Note: the PDK is modified. The flow below ran on IHP SG13G2 with a modified .lib file, in which the cells' delays, pin capacitances and power were randomly rescaled. The results are therefore not those of the original IHP SG13G2. The other PDK files (.lef, .gds, wire RC) are unchanged.

## src/rtl/matrix_pkg.sv

```systemverilog
// Shared types, sizes and helpers for the LED matrix column scanner.
package matrix_pkg;

  localparam int unsigned NUM_ROWS    = 7;
  localparam int unsigned NUM_COLUMNS = 5;
  localparam int unsigned IDX_W       = 3;

  typedef logic [IDX_W-1:0]       col_idx_t;
  typedef logic [NUM_ROWS-1:0]    row_t;
  typedef logic [NUM_COLUMNS-1:0] col_sel_t;

  typedef enum logic [1:0] {
    SLOT_C0 = 2'd0,
    SLOT_C1 = 2'd1,
    SLOT_C2 = 2'd2
  } img_slot_t;

  localparam col_idx_t LAST_COLUMN = col_idx_t'(NUM_COLUMNS - 1);

  // The three column images are mirrored around the centre column.
  function automatic img_slot_t column_slot(input col_idx_t idx);
    img_slot_t slot;
    case (idx)
      3'd0, 3'd4: slot = SLOT_C2;
      3'd1, 3'd3: slot = SLOT_C1;
      default:    slot = SLOT_C0;
    endcase
    return slot;
  endfunction

  function automatic row_t row_inactive(input bit active_low);
    return active_low ? '1 : '0;
  endfunction

  function automatic col_sel_t col_inactive(input bit active_low);
    return active_low ? '1 : '0;
  endfunction

endpackage

```

## src/rtl/scan_prescaler.sv

```systemverilog
// Modulo-MODULUS counter with count enable, synchronous clear and wrap tick.
module scan_prescaler #(
  parameter int unsigned MODULUS = 4,
  parameter int unsigned WIDTH   = (MODULUS > 1) ? $clog2(MODULUS) : 1
) (
  input  logic             clock,
  input  logic             reset,
  input  logic             enable,
  input  logic             clear,
  output logic [WIDTH-1:0] count,
  output logic             tick_c
);

  localparam logic [WIDTH-1:0] LAST = WIDTH'(MODULUS - 1);

  assign tick_c = enable && (count == LAST);

  always_ff @(posedge clock or posedge reset) begin
    if (reset) begin
      count <= '0;
    end else if (clear || tick_c) begin
      count <= '0;
    end else if (enable) begin
      count <= count + WIDTH'(1);
    end
  end

endmodule

```

## src/rtl/matrix_column_scanner.sv

```systemverilog
// Time-multiplexes three mirrored column images onto a 7x5 LED matrix with
// inter-column blanking, per-frame image sampling and optional blinking.
module matrix_column_scanner
  import matrix_pkg::*;
#(
  parameter int unsigned DWELL_CYCLES   = 1000,
  parameter int unsigned BLANK_CYCLES   = 2,
  parameter int unsigned BLINK_FRAMES   = 50,
  parameter bit          ROW_ACTIVE_LOW = 1'b1,
  parameter bit          COL_ACTIVE_LOW = 1'b1
) (
  input  logic                   clock,
  input  logic                   reset,
  input  logic                   enable,
  input  logic                   blink_enable,
  input  logic [NUM_ROWS-1:0]    col_2,
  input  logic [NUM_ROWS-1:0]    col_1,
  input  logic [NUM_ROWS-1:0]    col_0,
  output logic [NUM_ROWS-1:0]    row,
  output logic [NUM_COLUMNS-1:0] column_select,
  output logic                   frame_start
);

  localparam int unsigned PRE_W  = $clog2(DWELL_CYCLES);
  localparam int unsigned FCNT_W = (BLINK_FRAMES > 1) ? $clog2(BLINK_FRAMES) : 1;

  localparam row_t     ROW_OFF = row_inactive(ROW_ACTIVE_LOW);
  localparam col_sel_t COL_OFF = col_inactive(COL_ACTIVE_LOW);

  logic [PRE_W-1:0]  pre;
  logic              pre_tick_c;
  logic [FCNT_W-1:0] fcnt;
  logic              fcnt_tick_c;
  logic              unused_fcnt_bits;
  col_idx_t          idx;
  logic              phase;
  row_t              s2, s1, s0;

  logic     load_c;
  logic     frame_done_c;
  logic     blink_run_c;
  logic     visible_c;
  row_t     img_c;
  row_t     row_nxt_c;
  col_sel_t col_nxt_c;

  assign load_c       = enable && (pre == '0) && (idx == '0);
  assign frame_done_c = pre_tick_c && (idx == LAST_COLUMN);
  assign blink_run_c  = enable && blink_enable;

  // Frame counter value is only consumed through its wrap tick.
  assign unused_fcnt_bits = ^fcnt;

  scan_prescaler #(
    .MODULUS (DWELL_CYCLES),
    .WIDTH   (PRE_W)
  ) u_dwell (
    .clock  (clock),
    .reset  (reset),
    .enable (enable),
    .clear  (!enable),
    .count  (pre),
    .tick_c (pre_tick_c)
  );

  // Counts completed frames so the frame that starts a blink run stays lit.
  scan_prescaler #(
    .MODULUS (BLINK_FRAMES),
    .WIDTH   (FCNT_W)
  ) u_frames (
    .clock  (clock),
    .reset  (reset),
    .enable (frame_done_c),
    .clear  (!blink_run_c),
    .count  (fcnt),
    .tick_c (fcnt_tick_c)
  );

  always_ff @(posedge clock or posedge reset) begin
    if (reset) begin
      idx <= '0;
    end else if (!enable) begin
      idx <= '0;
    end else if (pre_tick_c) begin
      idx <= (idx == LAST_COLUMN) ? '0 : idx + col_idx_t'(1);
    end
  end

  always_ff @(posedge clock or posedge reset) begin
    if (reset) begin
      phase <= 1'b0;
    end else if (!blink_run_c) begin
      phase <= 1'b0;
    end else if (fcnt_tick_c) begin
      phase <= ~phase;
    end
  end

  always_ff @(posedge clock or posedge reset) begin
    if (reset) begin
      s2 <= '0;
      s1 <= '0;
      s0 <= '0;
    end else if (load_c) begin
      s2 <= col_2;
      s1 <= col_1;
      s0 <= col_0;
    end
  end

  // The load cycle reads the inputs directly so BLANK_CYCLES=0 shows the new frame.
  always_comb begin
    img_c     = '0;
    row_nxt_c = ROW_OFF;
    col_nxt_c = COL_OFF;
    case (column_slot(idx))
      SLOT_C2: img_c = load_c ? col_2 : s2;
      SLOT_C1: img_c = load_c ? col_1 : s1;
      default: img_c = load_c ? col_0 : s0;
    endcase
    visible_c = enable && (pre >= PRE_W'(BLANK_CYCLES)) && !(blink_enable && phase);
    if (visible_c) begin
      row_nxt_c = img_c ^ ROW_OFF;
      col_nxt_c = (col_sel_t'(1) << idx) ^ COL_OFF;
    end
  end

  always_ff @(posedge clock or posedge reset) begin
    if (reset) begin
      row           <= ROW_OFF;
      column_select <= COL_OFF;
      frame_start   <= 1'b0;
    end else begin
      row           <= row_nxt_c;
      column_select <= col_nxt_c;
      frame_start   <= load_c;
    end
  end

endmodule

```

## config.mk

```make
export PLATFORM = ihp-sg13g2
export DESIGN_NAME = matrix_column_scanner
export DESIGN_NICKNAME = d
export VERILOG_FILES = /design/src/rtl/matrix_pkg.sv /design/src/rtl/scan_prescaler.sv /design/src/rtl/matrix_column_scanner.sv
export SDC_FILE = /design/constraint.sdc
export NUM_CORES = 1
export LEC_CHECK = 0
export ABC_AREA = 1
export ABC_CLOCK_PERIOD_IN_PS = 5700
export BUFFER_PORTS_ARGS = -buffer_cell sg13g2_buf_2
export CAP_MARGIN = 30
export CORE_ASPECT_RATIO = 1.25
export CORE_MARGIN = 22
export CORE_UTILIZATION = 50
export CTS_BUF_LIST = sg13g2_buf_4
export DETAILED_ROUTE_END_ITERATION = 10
export HOLD_SLACK_MARGIN = 0.15
export LIB_FILES = /design/modified/sg13g2_stdcell_typ_1p20V_25C.lib
export PLACE_DENSITY = 0.81
export SLEW_MARGIN = 15
export SYNTH_ARGS = -nofsm -noshare
export SYNTH_HDL_FRONTEND = slang
export SYNTH_SLANG_ARGS = --single-unit
```

## constraint.sdc

```tcl
create_clock -name clock -period 5.7 [get_ports clock]
set_input_delay 1.425 -clock clock [delete_from_list [all_inputs] [get_ports clock]]
set_output_delay 1.425 -clock clock [all_outputs]
set_load 0.03 [all_outputs]
```

## ihp-sg13g2_excerpts/config.mk

```make
# Excerpt of ihp-sg13g2/config.mk
# A value set with ?= is a default, which the design's own settings replace.
export DONT_USE_CELLS += \
sg13g2_lgcp_1 \
sg13g2_sighold \
sg13g2_slgcp_1 \
sg13g2_dfrbp_2
export IO_PLACER_V ?= Metal2
export IO_PLACER_H ?= Metal3
export MIN_ROUTING_LAYER    ?= Metal2
export MAX_ROUTING_LAYER    ?= Metal5
```

## ihp-sg13g2_excerpts/tech.lef

```lef
# Excerpt of ihp-sg13g2/lef/sg13g2_tech.lef
LAYER Metal1
  TYPE ROUTING ;
  DIRECTION HORIZONTAL ;
  PITCH 0.42 ;
  WIDTH 0.16 ;
END Metal1
LAYER Metal2
  TYPE ROUTING ;
  DIRECTION VERTICAL ;
  PITCH 0.48 ;
  WIDTH 0.20 ;
END Metal2
LAYER Metal3
  TYPE ROUTING ;
  DIRECTION HORIZONTAL ;
  PITCH 0.42 ;
  WIDTH 0.20 ;
END Metal3
LAYER Metal4
  TYPE ROUTING ;
  DIRECTION VERTICAL ;
  PITCH 0.48 ;
  WIDTH 0.20 ;
END Metal4
LAYER Metal5
  TYPE ROUTING ;
  DIRECTION HORIZONTAL ;
  PITCH 0.42 ;
  WIDTH 0.20 ;
END Metal5
# Excerpt of ihp-sg13g2/lef/sg13g2_stdcell.lef
SITE CoreSite
  CLASS CORE ;
  SIZE 0.48 BY 3.78 ;
END CoreSite
```

## ihp-sg13g2_excerpts/setRC.tcl

```tcl
# Excerpt of ihp-sg13g2/setRC.tcl
# kohm/um and pF/um, for estimates until the routed wires are extracted.
set_layer_rc -layer Metal2 -resistance 2.53519E-03 -capacitance 1.69121E-04
set_layer_rc -layer Metal3 -resistance 1.54329E-03 -capacitance 1.82832E-04
set_layer_rc -layer Metal4 -resistance 6.31424E-04 -capacitance 1.66454E-04
set_layer_rc -layer Metal5 -resistance 6.84051E-04 -capacitance 8.57431E-05
set_wire_rc -signal -resistance 2.07259E-03 -capacitance 1.73072E-04
set_wire_rc -clock -resistance 2.48603E-03 -capacitance 1.44812E-04
```

## ihp-sg13g2_excerpts/modified/cells.lib

```liberty
/* modified .lib: these are not the original PDK's values */
/* Excerpt of the modified library that the flow read. It holds, for a selection of cell families,
   the type with the most instances after synthesis of run 1. It also covers part of the worst setup
   path after synthesis of run 1. Delay tables are given for some arcs of that path, cut to the rows
   and columns near its slews and loads. Further tables are examples, with their first few index
   points only. Everything else is left out. */
/* /design/modified/sg13g2_stdcell_typ_1p20V_25C.lib (modified) */
library (sg13g2_stdcell_typ_1p20V_25C) {
  delay_model : table_lookup;
  capacitive_load_unit (1,pf);
  leakage_power_unit : "1pW";
  time_unit : "1ns";
  voltage_unit : "1V";
  nom_voltage : 1.2;
  power_lut_template (POWER_7x7ds1) {
    variable_1 : input_transition_time;
    variable_2 : total_output_net_capacitance;
  }
  lu_table_template (TIMING_DELAY_7x7ds1) {
    variable_1 : input_net_transition;
    variable_2 : total_output_net_capacitance;
  }
  power_lut_template (passive_POWER_7x1ds1) {
    variable_1 : input_transition_time;
  }
  cell (sg13g2_a21oi_1) {
    area : 9.072;
    cell_leakage_power : 74.41;
    pin (Y) {
      direction : "output";
      function : "!((A1*A2)+B1)";
      timing () {
        related_pin : "A2";
        timing_sense : negative_unate;
        timing_type : combinational;
        cell_fall (TIMING_DELAY_7x7ds1) {
          index_1 ("0.0186, 0.0966, 0.174, 0.3294");
          index_2 ("0.001, 0.0234, 0.039");
          values ( \
            "0.0489736, 0.154832, 0.226523", \
            "0.0812282, 0.196653, 0.268939", \
            "0.102431, 0.232874, 0.308069", \
            "0.13192, 0.292608, 0.376538" \
          );
        }
      }
      internal_power () {
        related_pin : "B1";
        rise_power (POWER_7x7ds1) {
          index_1 ("0.0186, 0.0966, 0.174");
          index_2 ("0.001, 0.0234");
          values ( \
            "0.00165358, 0.00198351", \
            "0.00160976, 0.00180001", \
            "0.00172331, 0.00174356" \
          );
        }
      }
    }
    pin (A1) {
      direction : "input";
      capacitance : 0.00340573;
    }
    pin (A2) {
      direction : "input";
      capacitance : 0.00344592;
    }
    pin (B1) {
      direction : "input";
      capacitance : 0.00325247;
    }
  }
  cell (sg13g2_and2_1) {
    area : 9.072;
    cell_leakage_power : 115.592;
    pin (X) {
      direction : "output";
      function : "(A*B)";
    }
    pin (A) {
      direction : "input";
      capacitance : 0.00287309;
    }
    pin (B) {
      direction : "input";
      capacitance : 0.00286582;
    }
  }
  cell (sg13g2_and3_1) {
    area : 12.7008;
    pin (X) {
      direction : "output";
      function : "(A*B*C)";
      timing () {
        related_pin : "A";
        timing_sense : positive_unate;
        timing_type : combinational;
        cell_rise (TIMING_DELAY_7x7ds1) {
          index_1 ("0.0186, 0.0966");
          index_2 ("0.001, 0.0234");
          values ( \
            "0.0899004, 0.165508", \
            "0.1217, 0.197818" \
          );
        }
      }
    }
    pin (A) {
      direction : "input";
      capacitance : 0.00286536;
    }
    pin (B) {
      direction : "input";
      capacitance : 0.00284128;
    }
    pin (C) {
      direction : "input";
      capacitance : 0.0028504;
    }
  }
  cell (sg13g2_buf_2) {
    area : 9.072;
    cell_leakage_power : 137.974;
    pin (X) {
      direction : "output";
      function : "A";
      timing () {
        related_pin : "A";
        timing_sense : positive_unate;
        timing_type : combinational;
        cell_rise (TIMING_DELAY_7x7ds1) {
          index_1 ("0.0186, 0.0966");
          index_2 ("0.001, 0.0468, 0.078");
          values ( \
            "0.0779349, 0.175421, 0.236254", \
            "0.129977, 0.228965, 0.289732" \
          );
        }
      }
    }
    pin (A) {
      direction : "input";
      capacitance : 0.00293357;
    }
  }
  cell (sg13g2_dfrbpq_1) {
    area : 48.9888;
    cell_leakage_power : 357.361;
    pin (Q) {
      direction : "output";
      function : "IQ";
      timing () {
        related_pin : "CLK";
        timing_sense : non_unate;
        timing_type : rising_edge;
        cell_rise (TIMING_DELAY_7x7ds1) {
          index_1 ("0.0186, 0.0966");
          index_2 ("0.001, 0.0234, 0.039");
          values ( \
            "0.203206, 0.288023, 0.344334", \
            "0.252048, 0.337613, 0.394074" \
          );
        }
      }
    }
    pin (CLK) {
      direction : "input";
      capacitance : 0.00312974;
      internal_power () {
        rise_power (passive_POWER_7x1ds1) {
          index_1 ("0.0186, 0.0966, 0.174");
          values ( \
            "0.00972118, 0.00938124, 0.00940447" \
          );
        }
      }
    }
    pin (D) {
      direction : "input";
      capacitance : 0.00160417;
    }
    pin (RESET_B) {
      direction : "input";
      capacitance : 0.00574793;
    }
    ff (IQ,IQN) {
      clear : "RESET_B'";
      clocked_on : "CLK";
      next_state : "D";
    }
  }
  cell (sg13g2_inv_1) {
    area : 5.4432;
    cell_leakage_power : 31.5016;
    pin (Y) {
      direction : "output";
      function : "!(A)";
      timing () {
        related_pin : "A";
        timing_sense : negative_unate;
        timing_type : combinational;
        cell_rise (TIMING_DELAY_7x7ds1) {
          index_1 ("0.0186, 0.0966, 0.174");
          index_2 ("0.001, 0.0234, 0.039");
          values ( \
            "0.031464, 0.129892, 0.19605", \
            "0.0609451, 0.19489, 0.263683", \
            "0.0756727, 0.246376, 0.323193" \
          );
        }
      }
      internal_power () {
        related_pin : "A";
        rise_power (POWER_7x7ds1) {
          index_1 ("0.0186, 0.0966");
          index_2 ("0.001, 0.0234");
          values ( \
            "0.000986941, 0.00126914", \
            "0.000986648, 0.00111205" \
          );
        }
      }
    }
    pin (A) {
      direction : "input";
      capacitance : 0.00272408;
    }
  }
  cell (sg13g2_nand2_1) {
    area : 7.2576;
    cell_leakage_power : 51.9972;
    pin (Y) {
      direction : "output";
      function : "!(A*B)";
      timing () {
        related_pin : "A";
        timing_sense : negative_unate;
        timing_type : combinational;
        cell_rise (TIMING_DELAY_7x7ds1) {
          index_1 ("0.0186, 0.0966");
          index_2 ("0.001, 0.0234, 0.039");
          values ( \
            "0.0413468, 0.158086, 0.236775", \
            "0.0795442, 0.235714, 0.31721" \
          );
        }
      }
    }
    pin (A) {
      direction : "input";
      capacitance : 0.00265506;
    }
    pin (B) {
      direction : "input";
      capacitance : 0.00273987;
    }
  }
  cell (sg13g2_nor2_1) {
    area : 7.2576;
    cell_leakage_power : 44.7787;
    pin (Y) {
      direction : "output";
      function : "!(A+B)";
      timing () {
        related_pin : "A";
        timing_sense : negative_unate;
        timing_type : combinational;
        cell_rise (TIMING_DELAY_7x7ds1) {
          index_1 ("0.0186, 0.0966, 0.174");
          index_2 ("0.001, 0.0234");
          values ( \
            "0.0683751, 0.281855", \
            "0.106945, 0.332585", \
            "0.127903, 0.376849" \
          );
        }
      }
    }
    pin (A) {
      direction : "input";
      capacitance : 0.00246295;
    }
    pin (B) {
      direction : "input";
      capacitance : 0.00236444;
    }
  }
  cell (sg13g2_o21ai_1) {
    area : 9.072;
    cell_leakage_power : 64.5864;
    pin (Y) {
      direction : "output";
      function : "!((A1+A2)*B1)";
      timing () {
        related_pin : "A1";
        timing_sense : negative_unate;
        timing_type : combinational;
        cell_rise (TIMING_DELAY_7x7ds1) {
          index_1 ("0.0186, 0.0966");
          index_2 ("0.001, 0.0234, 0.039");
          values ( \
            "0.0962518, 0.322023, 0.476617", \
            "0.137302, 0.368686, 0.523688" \
          );
        }
      }
    }
    pin (A1) {
      direction : "input";
      capacitance : 0.00262981;
    }
    pin (A2) {
      direction : "input";
      capacitance : 0.00260567;
    }
    pin (B1) {
      direction : "input";
      capacitance : 0.00250351;
    }
  }
  cell (sg13g2_or2_1) {
    area : 9.072;
    cell_leakage_power : 96.5118;
    pin (X) {
      direction : "output";
      function : "(A+B)";
      timing () {
        related_pin : "A";
        timing_sense : positive_unate;
        timing_type : combinational;
        cell_rise (TIMING_DELAY_7x7ds1) {
          index_1 ("0.0186, 0.0966");
          index_2 ("0.001, 0.0234");
          values ( \
            "0.0851137, 0.184735", \
            "0.141231, 0.241642" \
          );
        }
      }
    }
    pin (A) {
      direction : "input";
      capacitance : 0.00232062;
    }
    pin (B) {
      direction : "input";
      capacitance : 0.00215929;
    }
  }
  cell (sg13g2_xnor2_1) {
    area : 14.5152;
    cell_leakage_power : 105.174;
    pin (Y) {
      direction : "output";
      function : "!(A^B)";
      timing () {
        related_pin : "A";
        timing_sense : non_unate;
        timing_type : combinational;
        cell_rise (TIMING_DELAY_7x7ds1) {
          index_1 ("0.0186, 0.0966, 0.174");
          index_2 ("0.001, 0.0234");
          values ( \
            "0.056028, 0.192007", \
            "0.0843959, 0.22514", \
            "0.102019, 0.253758" \
          );
        }
      }
    }
    pin (A) {
      direction : "input";
      capacitance : 0.00646506;
    }
    pin (B) {
      direction : "input";
      capacitance : 0.00585156;
    }
  }
}
```

# results with the modified .lib
# Use of the excerpt's cells after synthesis of run 1
# synth_cells_by_type
cell	n	area_um2
inv_1	65	353.8
dfrbpq_1	54	2645.4
a21oi_1	52	471.7
nor2_1	37	268.5
nand2_1	31	225.0
and2_1	16	145.2
o21ai_1	11	99.8
or2_1	8	72.6
buf_2	4	36.3
xnor2_1	3	43.5
and3_1	3	38.1
other types (16)	44	466.3
all cells	328	4866.2

# Slew, load and delay along the worst setup path after synthesis of run 1
# OpenSTA, ideal clock, no wires.
# synth_path_start
kind	input to register
port_arrival_ns	1.4250
# synth_arcs
cell	pins	edges	input_slew_ns	fanout	output_load_pF	cell_delay_ns	t_out_ns
inv_2	A -> Y	rise -> fall	0.0000	8	0.0268	0.0613	1.4863
nor2_1	B -> Y	fall -> rise	0.0648	1	0.0029	0.0987	1.5850
and3_1	A -> X	rise -> rise	0.0839	1	0.0030	0.1232	1.7083
buf_2	A -> X	rise -> rise	0.0358	4	0.0138	0.1166	1.8249
buf_2	A -> X	rise -> rise	0.0561	10	0.0350	0.1758	2.0007
a21oi_1	A2 -> Y	rise -> fall	0.1136	1	0.0027	0.0948	2.0955
inv_1	A -> Y	fall -> rise	0.0590	2	0.0064	0.0746	2.1701
a21oi_1	A2 -> Y	rise -> fall	0.0634	1	0.0025	0.0749	2.2450
nor2_1	A -> Y	fall -> rise	0.0623	1	0.0034	0.1133	2.3583
a21oi_1	A1 -> Y	rise -> fall	0.0852	1	0.0016	0.0753	2.4336
# synth_capture
arrival_time_ns	2.4336
required_ns	5.5281
setup_slack_ns	3.0944

# results with the modified .lib
==> results of run 1 <==
## final cells by class
class / instances / area, µm² / area share
clock buffer: 9 / 131 / 0.0244
clock inverter: 2 / 10.9 / 0.00204
inverter: 68 / 383 / 0.0716
multi-input combinational: 197 / 1730 / 0.323
sequential: 54 / 2650 / 0.495
timing repair buffer: 53 / 452 / 0.0845
## sequential cells by signal, indices dropped and copies added (netlist names)
signal / flops
u_dwell.count: 10
column_select: 5
s0: 7
phase: 1
frame_start: 1
idx: 3
s1: 7
s2: 7
u_frames.count: 6
row: 7
## logic make-up (layout without fill, tap and decap cells)
group           after synthesis  after routing  share of synthesized area
compound gates               65             65                      0.123
xor+xnor                      3              3                    0.00895
buf+inv                      77            132                      0.101
flops                        54             54                      0.544
simple gates                129            129                      0.223
## worst max-delay path by stage
stage | from | to | slack, ns | cells past startpoint
after floorplan | reset | column_select[0] | 2.30 | 1
after CTS | enable | row[2] | 2.72 | 11
after global routing | enable | row[2] | 2.58 | 11
final | enable | row[2] | 2.70 | 11
after global placement | enable | row[0] | 2.42 | 11
after detailed placement | enable | row[2] | 2.35 | 11
## synthesized netlist by cell type, drive strengths merged
| master | count | area, µm² |
|---|---|---|
| inv | 68 | 383 |
| dfrbpq | 54 | 2650 |
| a21oi | 53 | 486 |
| nor2 | 40 | 301 |
| nand2 | 31 | 225 |
| and2 | 17 | 156 |
| o21ai | 11 | 99.8 |
| nor3 | 10 | 98.0 |
| buf | 9 | 111 |
| nand3 | 9 | 81.6 |
| nor2b | 8 | 76.2 |
| or2 | 8 | 72.6 |
| and3 | 3 | 38.1 |
| xnor2 | 3 | 43.5 |
| nor4 | 2 | 21.8 |
| a21o | 1 | 12.7 |
| and4 | 1 | 14.5 |
## report_power, final
part	switching, mW	internal [mW]	total [mW]
sequential	0.0101	0.498	0.508
combinational	0.0569	0.0272	0.0841
clock	0.0851	0.0355	0.121
total	0.152	0.561	0.713
## per-stage QoR
step	hold WS, ns	instance area [µm²]
2_1_floorplan	0.360	4870
3_3_place_gp	0.384	5210
3_5_place_dp	0.391	5210
4_1_cts	0.425	5350
5_1_grt	0.444	5350
6_report	0.419	5350
## worst max-delay path: cells and delay by family
kind,cells,cell delay (ns)
compound gates,2,0.27
simple gates,4,0.66
buf+inv,5,0.83
## layer usage
layer / GRT usage / routed length, µm / up-vias
Metal3: 0.0788 / 3200 / 17
Metal2: 0.157 / 4720 / 921
Metal4: 0 / 62 / 2
Metal1: - / - / 1170
Metal5: 0 / 10 / -
==> results.json, run 1 <==
{
  "status": "complete, no violations",
  "firstDrtPassIters": 4,
  "syn_to_final_growth_pct": 9.92,
  "hold_buffers": 0,
  "placed_cells": 372,
  "max_freq_mhz": 333,
  "setup_ws_ns": 2.70,
  "relSlewSlack": 0.762,
  "antenna_found_initial": 0,
  "worst-r2r-setup-slack_ns": 3.46,
  "powerDensity_mw_per_mm2": 133,
  "whs_path_depth": 1,
  "power_uw": 713,
  "grt_use_total": 0.0564,
  "gr-total-overflow": 0,
  "avgSynthCellArea_um2": 14.8,
  "layout_commonest_cell": "inv_1",
  "r2r_start": "idx[0]",
  "ys_types": 27,
  "die_width_um": 132,
  "io_buffers": 37,
  "vias": 2110,
  "viasPerCell": 5.51,
  "drv_fanout": 0,
  "hp-start": "u_dwell.count[0]",
  "clock-root-buffer": "buf_4",
  "cts_buffers": 9,
  "start_util": 0.505,
  "period_share": 0.527,
  "path_clk_slew_ns": 0.07,
  "layout_min_cycle_time_ns": 3.00,
  "r2r-end": "row[2]",
  "grt_max_degree": 9,
  "num_antenna_cells": 0,
  "die_y_um": 154,
  "cts.htree.levels": 3,
  "tritoncts": "done",
  "wire_per_inst_um": 20.9,
  "place_ws_ns": 2.35,
  "synth-seq-cells": 54,
  "worstPathRequired_ns": 5.89,
  "wirelength_um": 7990,
  "nWellTaps": 0,
  "cp_slowest_cell": "buf_1",
  "insertion_delay_ns": 0.36,
  "drc": 0,
  "placementRows": 29,
  "final_cell_mix": "inv_1 (67), dfrbpq_1 (54), a21oi_1 (52)",
  "grt_pass1_wl_um": 12800,
  "cp_common_cell": "buf_1",
  "finalHoldViolCount": 0,
  "detail-route-antenna-nets": 0,
  "cp-end-kind": "register",
  "leakagePower_nw": 187,
  "r2r.worst_path.cells": 9,
  "hp-class": "register to register",
  "io_pins": 38,
  "rsz0062_at_grt": "no",
  "post-route-util": 0.555,
  "synthCells": 328,
  "syn-num-nets": 353,
  "first_global_vias": 2109,
  "synth_area_mm2": 0.00487,
  "cpPeakStageDelay_ns": 0.25,
  "final.setup.tns_ns": 0,
  "layout-drive-gt1-share": 0.146,
  "seq_area_frac_synth": 0.544,
  "worst_pin_slew_ns": 0.596,
  "dp_hpwl_um": 6320,
  "irDropWorstVdd_mv": 0.811,
  "maxCapViolCount": 0,
  "core_mm2": 0.00963,
  "cp-start-kind": "input pin",
  "critPathKind": "input pin to register",
  "postCtsResizedCells": 0,
  "cp.arrival_ns": 3.19,
  "path_max_fanout": 8,
  "cts_buffer_depth": 2,
  "drtIter0Drc": 69,
  "clock-sinks": 54,
  "hold_end": "u_dwell.count[0]",
  "gp_congestion": 0.532,
  "finalClockSkew_ns": 0.00553,
  "layout.cells.non_filler": 383,
  "worstPathCellList": "buf_2 -> inv_2 -> nor2_1 -> and3_1 -> and2_2 -> buf_1 -> buf_1 -> buf_1 -> nor2b_1 -> o21ai_1 -> a21oi_1",
  "cts_setup_buffers": 0,
  "dieArea_mm2": 0.0204,
  "nets": 408,
  "nFillCells": 547,
  "slew_viol_final": 0,
  "yosysWarnings": 1,
  "setup_violations": 0
}
(Power assumes the default switching activity.)
==> run 2: changes to the inputs <==
--- a/config.mk
+++ b/config.mk
@@ -6,7 +6,7 @@
 export NUM_CORES = 1
 export LEC_CHECK = 0
 export ABC_AREA = 1
-export ABC_CLOCK_PERIOD_IN_PS = 5700
+export ABC_CLOCK_PERIOD_IN_PS = 2900
 export BUFFER_PORTS_ARGS = -buffer_cell sg13g2_buf_2
 export CAP_MARGIN = 30
 export CORE_ASPECT_RATIO = 1.25
==> constraint.sdc (replaced) <==
create_clock -name clock -period 2.9 [get_ports clock]
set_input_delay 0.725 -clock clock [delete_from_list [all_inputs] [get_ports clock]]
set_output_delay 0.725 -clock clock [all_outputs]
set_load 0.03 [all_outputs]
# results with the modified .lib
==> run 2 against run 1 <==
- total power grew 96%
- count of clock-buffer cells in the layout did not move
- largest cell class unchanged
- core utilization rose by 0.30 points
- wire length grew 2.0%
- cell count is 0.78% higher
- register-to-register slack got worse by 2.7 ns
- clock power grew 94%
- global-route usage rose by 0.099 points
- first-iteration DRC count is 68% higher
- non-clock buffer count rose by 3
==> results.json, run 2 (synthesis gave the netlist of run 1 again) <==
{
  "path_clk_slew_ns": 0.07,
  "syn_to_final_growth_pct": 10.5,
  "tritoncts": "done",
  "wl_metal2_um": 4570,
  "final_cell_mix": "inv_1 (67), dfrbpq_1 (54), a21oi_1 (52)",
  "cts_buffer_depth": 2,
  "nets": 411,
  "antenna_found_initial": 0,
  "gr-total-overflow": 0,
  "period_share": 0.742,
  "dieArea_mm2": 0.0204,
  "viasPerCell": 5.57,
  "cts.htree.levels": 3,
  "hold_buffers": 0,
  "first_global_vias": 2149,
  "drtIter0Drc": 116,
  "max_freq_mhz": 465,
  "layout_commonest_cell": "inv_1",
  "final.setup.tns_ns": 0,
  "grt_max_degree": 9,
  "multi_input_area_mm2": 0.00173,
  "power_mw": 1.40,
  "path_max_fanout": 8,
  "clock-sinks": 54,
  "clock-root-buffer": "buf_4",
  "cts_buffers": 9,
  "finalClockSkew_ns": 0.0123,
  "die_width_um": 132,
  "grt_use_total": 0.0574,
  "placementRows": 29,
  "status": "complete, no violations",
  "rsz0062_at_grt": "no",
  "detail-route-antenna-nets": 0,
  "worst_pin_slew_ns": 0.575,
  "drc": 0,
  "powerDensity_mw_per_mm2": 260,
  "cp-start-kind": "input pin",
  "wirelength_um": 8150,
  "num_antenna_cells": 0,
  "fin_area_mm2": 0.00538,
  "largest_reg_flops": 10,
  "die_y_um": 154,
  "worstPathCellList": "buf_2 -> inv_2 -> nor2_1 -> and3_1 -> buf_1 -> buf_1 -> nand3_1 -> a21oi_1 -> nor2_1 -> a21oi_1",
  "leakagePower_nw": 186,
  "cp-end-kind": "register",
  "irDropWorstVdd_mv": 1.87,
  "nWellTaps": 0,
  "postCtsResizedCells": 0,
  "vias": 2149,
  "maxCapViolCount": 0,
  "dp_hpwl_um": 6590,
  "critPathKind": "input pin to register",
  "cts_setup_buffers": 0,
  "start_util": 0.505,
  "finalHoldViolCount": 0,
  "relSlewSlack": 0.771,
  "setup_ws_ns": 0.749,
  "drv_fanout": 0,
  "cp_slowest_cell": "nand3_1",
  "io_pins": 38,
  "hp-class": "register to register",
  "layout.area.seq_mm2": 0.00265,
  "max_flop_register": "u_dwell.count",
  "slew_viol_final": 0,
  "setup_violations": 0,
  "insertion_delay_ns": 0.36,
  "io_buffers": 37,
  "wire_per_inst_um": 21.1,
  "layout-drive-gt1-share": 0.148,
  "core_mm2": 0.00963,
  "layout_min_cycle_time_ns": 2.15,
  "worstPathRequired_ns": 3.08,
  "metal3_wirelength_um": 3210,
  "nFillCells": 548,
  "gp_congestion": 0.536,
  "firstDrtPassIters": 5,
  "cp.arrival_ns": 2.33,
  "wl_metal4_um": 354,
  "grt_pass1_wl_um": 13000,
  "place_area_mm2": 0.00524,
  "place_ws_ns": 0.418,
  "cpPeakStageDelay_ns": 0.30
}
-- run 2: worst paths after layout --
check                           cells after the start        startpoint           endpoint  slack (ns)
worst max-delay path                               10            enable             row[5]        0.75
worst min register to register                      1  u_dwell.count[0]   u_dwell.count[0]        0.41
worst min-delay path                                1  u_dwell.count[0]   u_dwell.count[0]        0.41
worst max register to register                      7            idx[0]  u_frames.count[5]        0.77
max in group asynchronous                           4             reset   u_dwell.count[6]        1.36
min in group asynchronous                           2             reset              s0[0]        0.87
-- run 2: per-stage QoR --
stage / util / cells / hold WS, ns
after CTS: 0.559 / 386 / 0.416
after global routing: 0.559 / 386 / 0.430
after detailed placement: 0.544 / 375 / 0.386
after global placement: 0.544 / 375 / 0.389
after floorplan: - / 328 / 0.360
final: 0.559 / 386 / 0.414
-- run 2: layout make-up --
class                      count  share of cell area
clock inverter                 2             0.00202
inverter                      68              0.0712
clock buffer                   9              0.0243
multi-input combinational    197               0.321
timing repair buffer          56              0.0894
sequential                    54               0.492
-- run 2: critical path: cells and delay by family --
family	cells	cell delay (ns)
and+or+nand+nor	4	0.74
AOI/OAI and AO/OA	2	0.21
buffers and inverters	4	0.65
-- run 2: power by group --
part | total [mW] | internal [mW] | switching [mW]
Clock | 0.235 | 0.0697 | 0.165
Combinational | 0.165 | 0.0541 | 0.111
Sequential | 0.999 | 0.980 | 0.0196
-- run 2: metal layers --
metal,share of wire,track usage,up-vias
Metal1,-,-,1179
Metal4,0.043,0.00276,2
Metal3,0.39,0.0828,44
Metal5,0.0025,0,-
Metal2,0.56,0.153,924
==> run 3: changes to the inputs <==
--- a/config.mk
+++ b/config.mk
@@ -6,7 +6,7 @@
 export NUM_CORES = 1
 export LEC_CHECK = 0
 export ABC_AREA = 1
-export ABC_CLOCK_PERIOD_IN_PS = 2900
+export ABC_CLOCK_PERIOD_IN_PS = 1950
 export BUFFER_PORTS_ARGS = -buffer_cell sg13g2_buf_2
 export CAP_MARGIN = 30
 export CORE_ASPECT_RATIO = 1.25
@@ -16,7 +16,7 @@
 export DETAILED_ROUTE_END_ITERATION = 10
 export HOLD_SLACK_MARGIN = 0.15
 export LIB_FILES = /design/modified/sg13g2_stdcell_typ_1p20V_25C.lib
-export PLACE_DENSITY = 0.81
+export PLACE_DENSITY = 0.84
 export SLEW_MARGIN = 15
 export SYNTH_ARGS = -nofsm -noshare
 export SYNTH_HDL_FRONTEND = slang
==> constraint.sdc (replaced) <==
create_clock -name clock -period 1.95 [get_ports clock]
set_input_delay 0.4875 -clock clock [delete_from_list [all_inputs] [get_ports clock]]
set_output_delay 0.4875 -clock clock [all_outputs]
set_load 0.03 [all_outputs]
# results with the modified .lib
==> run 3 against run 2 <==
- cell area increased by 1.4%
- non-clock buffer count increased by 9
- clock skew decreased by 0.0067 ns
- combinational power increased by 53%
- via count increased by 4.7%
- sequential cell count unchanged
- worst setup slack got worse by 0.65 ns
- highest routed layer unchanged
- largest power group unchanged
- die area unchanged
- count of clock-buffer cells in the layout unchanged
- register-to-register slack got worse by 0.67 ns
- wire length increased by 5.6%
==> results.json, run 3 (synthesis gave the netlist of run 1 again) <==
{
  "io_pins": 38,
  "drc": 0,
  "dp_hpwl_um": 6990,
  "drv_fanout": 0,
  "maxCapViolCount": 0,
  "r2r-end": "row[2]",
  "clock-root-buffer": "buf_4",
  "syn_to_final_growth_pct": 12.1,
  "layout_min_cycle_time_ns": 1.85,
  "nFillCells": 540,
  "period_share": 0.951,
  "layout_commonest_cell": "inv_1",
  "max_flop_register": "u_dwell.count",
  "post-route-util": 0.566,
  "place_area_mm2": 0.00530,
  "num_antenna_cells": 0,
  "critPathKind": "register to register",
  "dieArea_mm2": 0.0204,
  "detail-route-antenna-nets": 0,
  "powerDensity_mw_per_mm2": 383,
  "slew_viol_final": 0,
  "io_buffers": 37,
  "die_y_um": 154,
  "cpPeakStageDelay_ns": 0.32,
  "cp_common_cell": "a21oi_1",
  "firstDrtPassIters": 4,
  "r2r_start": "idx[0]",
  "hp-start": "u_frames.count[0]",
  "power_mw": 2.09,
  "first_global_vias": 2252,
  "gp_congestion": 0.532,
  "clock-sinks": 54,
  "cp_slowest_cell": "nand3_1",
  "largest_reg_flops": 10,
  "wirelength_um": 8610,
  "worst-r2r-setup-slack_ns": 0.1,
  "cp.buffers_inverters": 1,
  "core_mm2": 0.00963,
  "gr-total-overflow": 0,
  "r2r.worst_path.cells": 7,
  "start_util": 0.505,
  "cp_num_cells": 7,
  "tritoncts": "done",
  "nWellTaps": 0,
  "path_max_fanout": 8,
  "grt_use_total": 0.0609,
  "fin_area_mm2": 0.00545,
  "setup_violations": 0,
  "hp-class": "register to register",
  "worst_pin_slew_ns": 0.427,
  "die_width_um": 132,
  "placementRows": 29,
  "finalClockSkew_ns": 0.00555,
  "drtIter0Drc": 126,
  "cp_top_family": "simple AND/OR/NAND/NOR gates",
  "cp.arrival_ns": 2.05,
  "grt_max_degree": 9,
  "nets": 420,
  "cp-end-kind": "register",
  "path_clk_slew_ns": 0.07,
  "relSlewSlack": 0.830,
  "cp-start-kind": "register",
  "startpoint": "idx[0]",
  "finalHoldViolCount": 0,
  "leakagePower_nw": 184,
  "irDropWorstVdd_mv": 2.66,
  "setup.worst_path.end": "row[2]",
  "cts_buffer_depth": 2,
  "worstPathCellList": "nor2_2 -> and3_1 -> buf_1 -> nand3_1 -> a21oi_1 -> nor2_1 -> a21oi_1",
  "vias": 2250,
  "viasPerCell": 5.70,
  "max_freq_mhz": 539,
  "wire_per_inst_um": 21.8,
  "final_cell_mix": "inv_1 (66), dfrbpq_1 (54), a21oi_1 (52)",
  "cts_buffers": 9,
  "layout-drive-gt1-share": 0.167,
  "grt_pass1_wl_um": 13800,
  "worstPathRequired_ns": 2.14,
  "cts.htree.levels": 3,
  "status": "complete, no violations",
  "antenna_found_initial": 0,
  "insertion_delay_ns": 0.36
}
-- run 3: changes by cell type in the layout (fill, tap and decap cells not counted), sizes merged --
cell and change:
buf +9
-- run 3: layout make-up --
type | instances | area [µm²] | area share
Clock inverter | 2 | 10.9 | 0.00200
Sequential cell | 54 | 2650 | 0.485
Multi-Input combinational cell | 197 | 1730 | 0.317
Inverter | 68 | 385 | 0.0705
Clock buffer | 9 | 131 | 0.0240
Timing Repair Buffer | 65 | 555 | 0.102
-- run 3: power by group --
| part | switching (mW) | internal, mW | total [mW] |
|---|---|---|---|
| Clock | 0.245 | 0.104 | 0.349 |
| Sequential | 0.0284 | 1.46 | 1.49 |
| Combinational | 0.169 | 0.0830 | 0.253 |
-- run 3: worst min-delay path by stage --
| stage | endpoint | slack [ns] | cells past startpoint |
|---|---|---|---|
| after floorplan | u_dwell.count[0] | 0.36 | 1 |
| after global placement | u_frames.count[0] | 0.39 | 1 |
| after detailed placement | u_dwell.count[0] | 0.40 | 1 |
| after CTS | s0[0] | 0.42 | 3 |
| after global routing | s2[4] | 0.42 | 2 |
| final | u_frames.count[0] | 0.42 | 1 |
-- run 3: worst register-to-register path, delay by kind of cell, from the launching register on --
kind / cells / stage delay [ns]
AND/OR/NAND/NOR: 4 / 0.92
AO/OA/AOI/OAI: 2 / 0.21
flip-flops: 1 / 0.30
buffers and inverters: 1 / 0.27
-- run 3: metal layers --
layer | vias to the layer above | wire (µm) | track usage
Metal5 | - | 32 | 0
Metal4 | 8 | 417 | 0.00323
Metal3 | 64 | 3250 | 0.0826
Metal2 | 982 | 4900 | 0.170
Metal1 | 1196 | - | -
-- run 3: timing repair --
item,CTS,global route
endpoints found under the setup margin,0,8
setup buffers,0,2
hold buffers,0,0
resized for setup,0,1
-- run 3: metrics by stage --
step	std cells	hold WS (ns)	worst slack (ns)	TNS, ns
global placement	382	0.385	0.0828	0
CTS	393	0.425	0.0460	0
detailed placement	382	0.400	0.00903	0
floorplan	328	0.360	0.282	0
global route	395	0.424	-0.0202	-0.0202
finish	395	0.425	0.0954	0
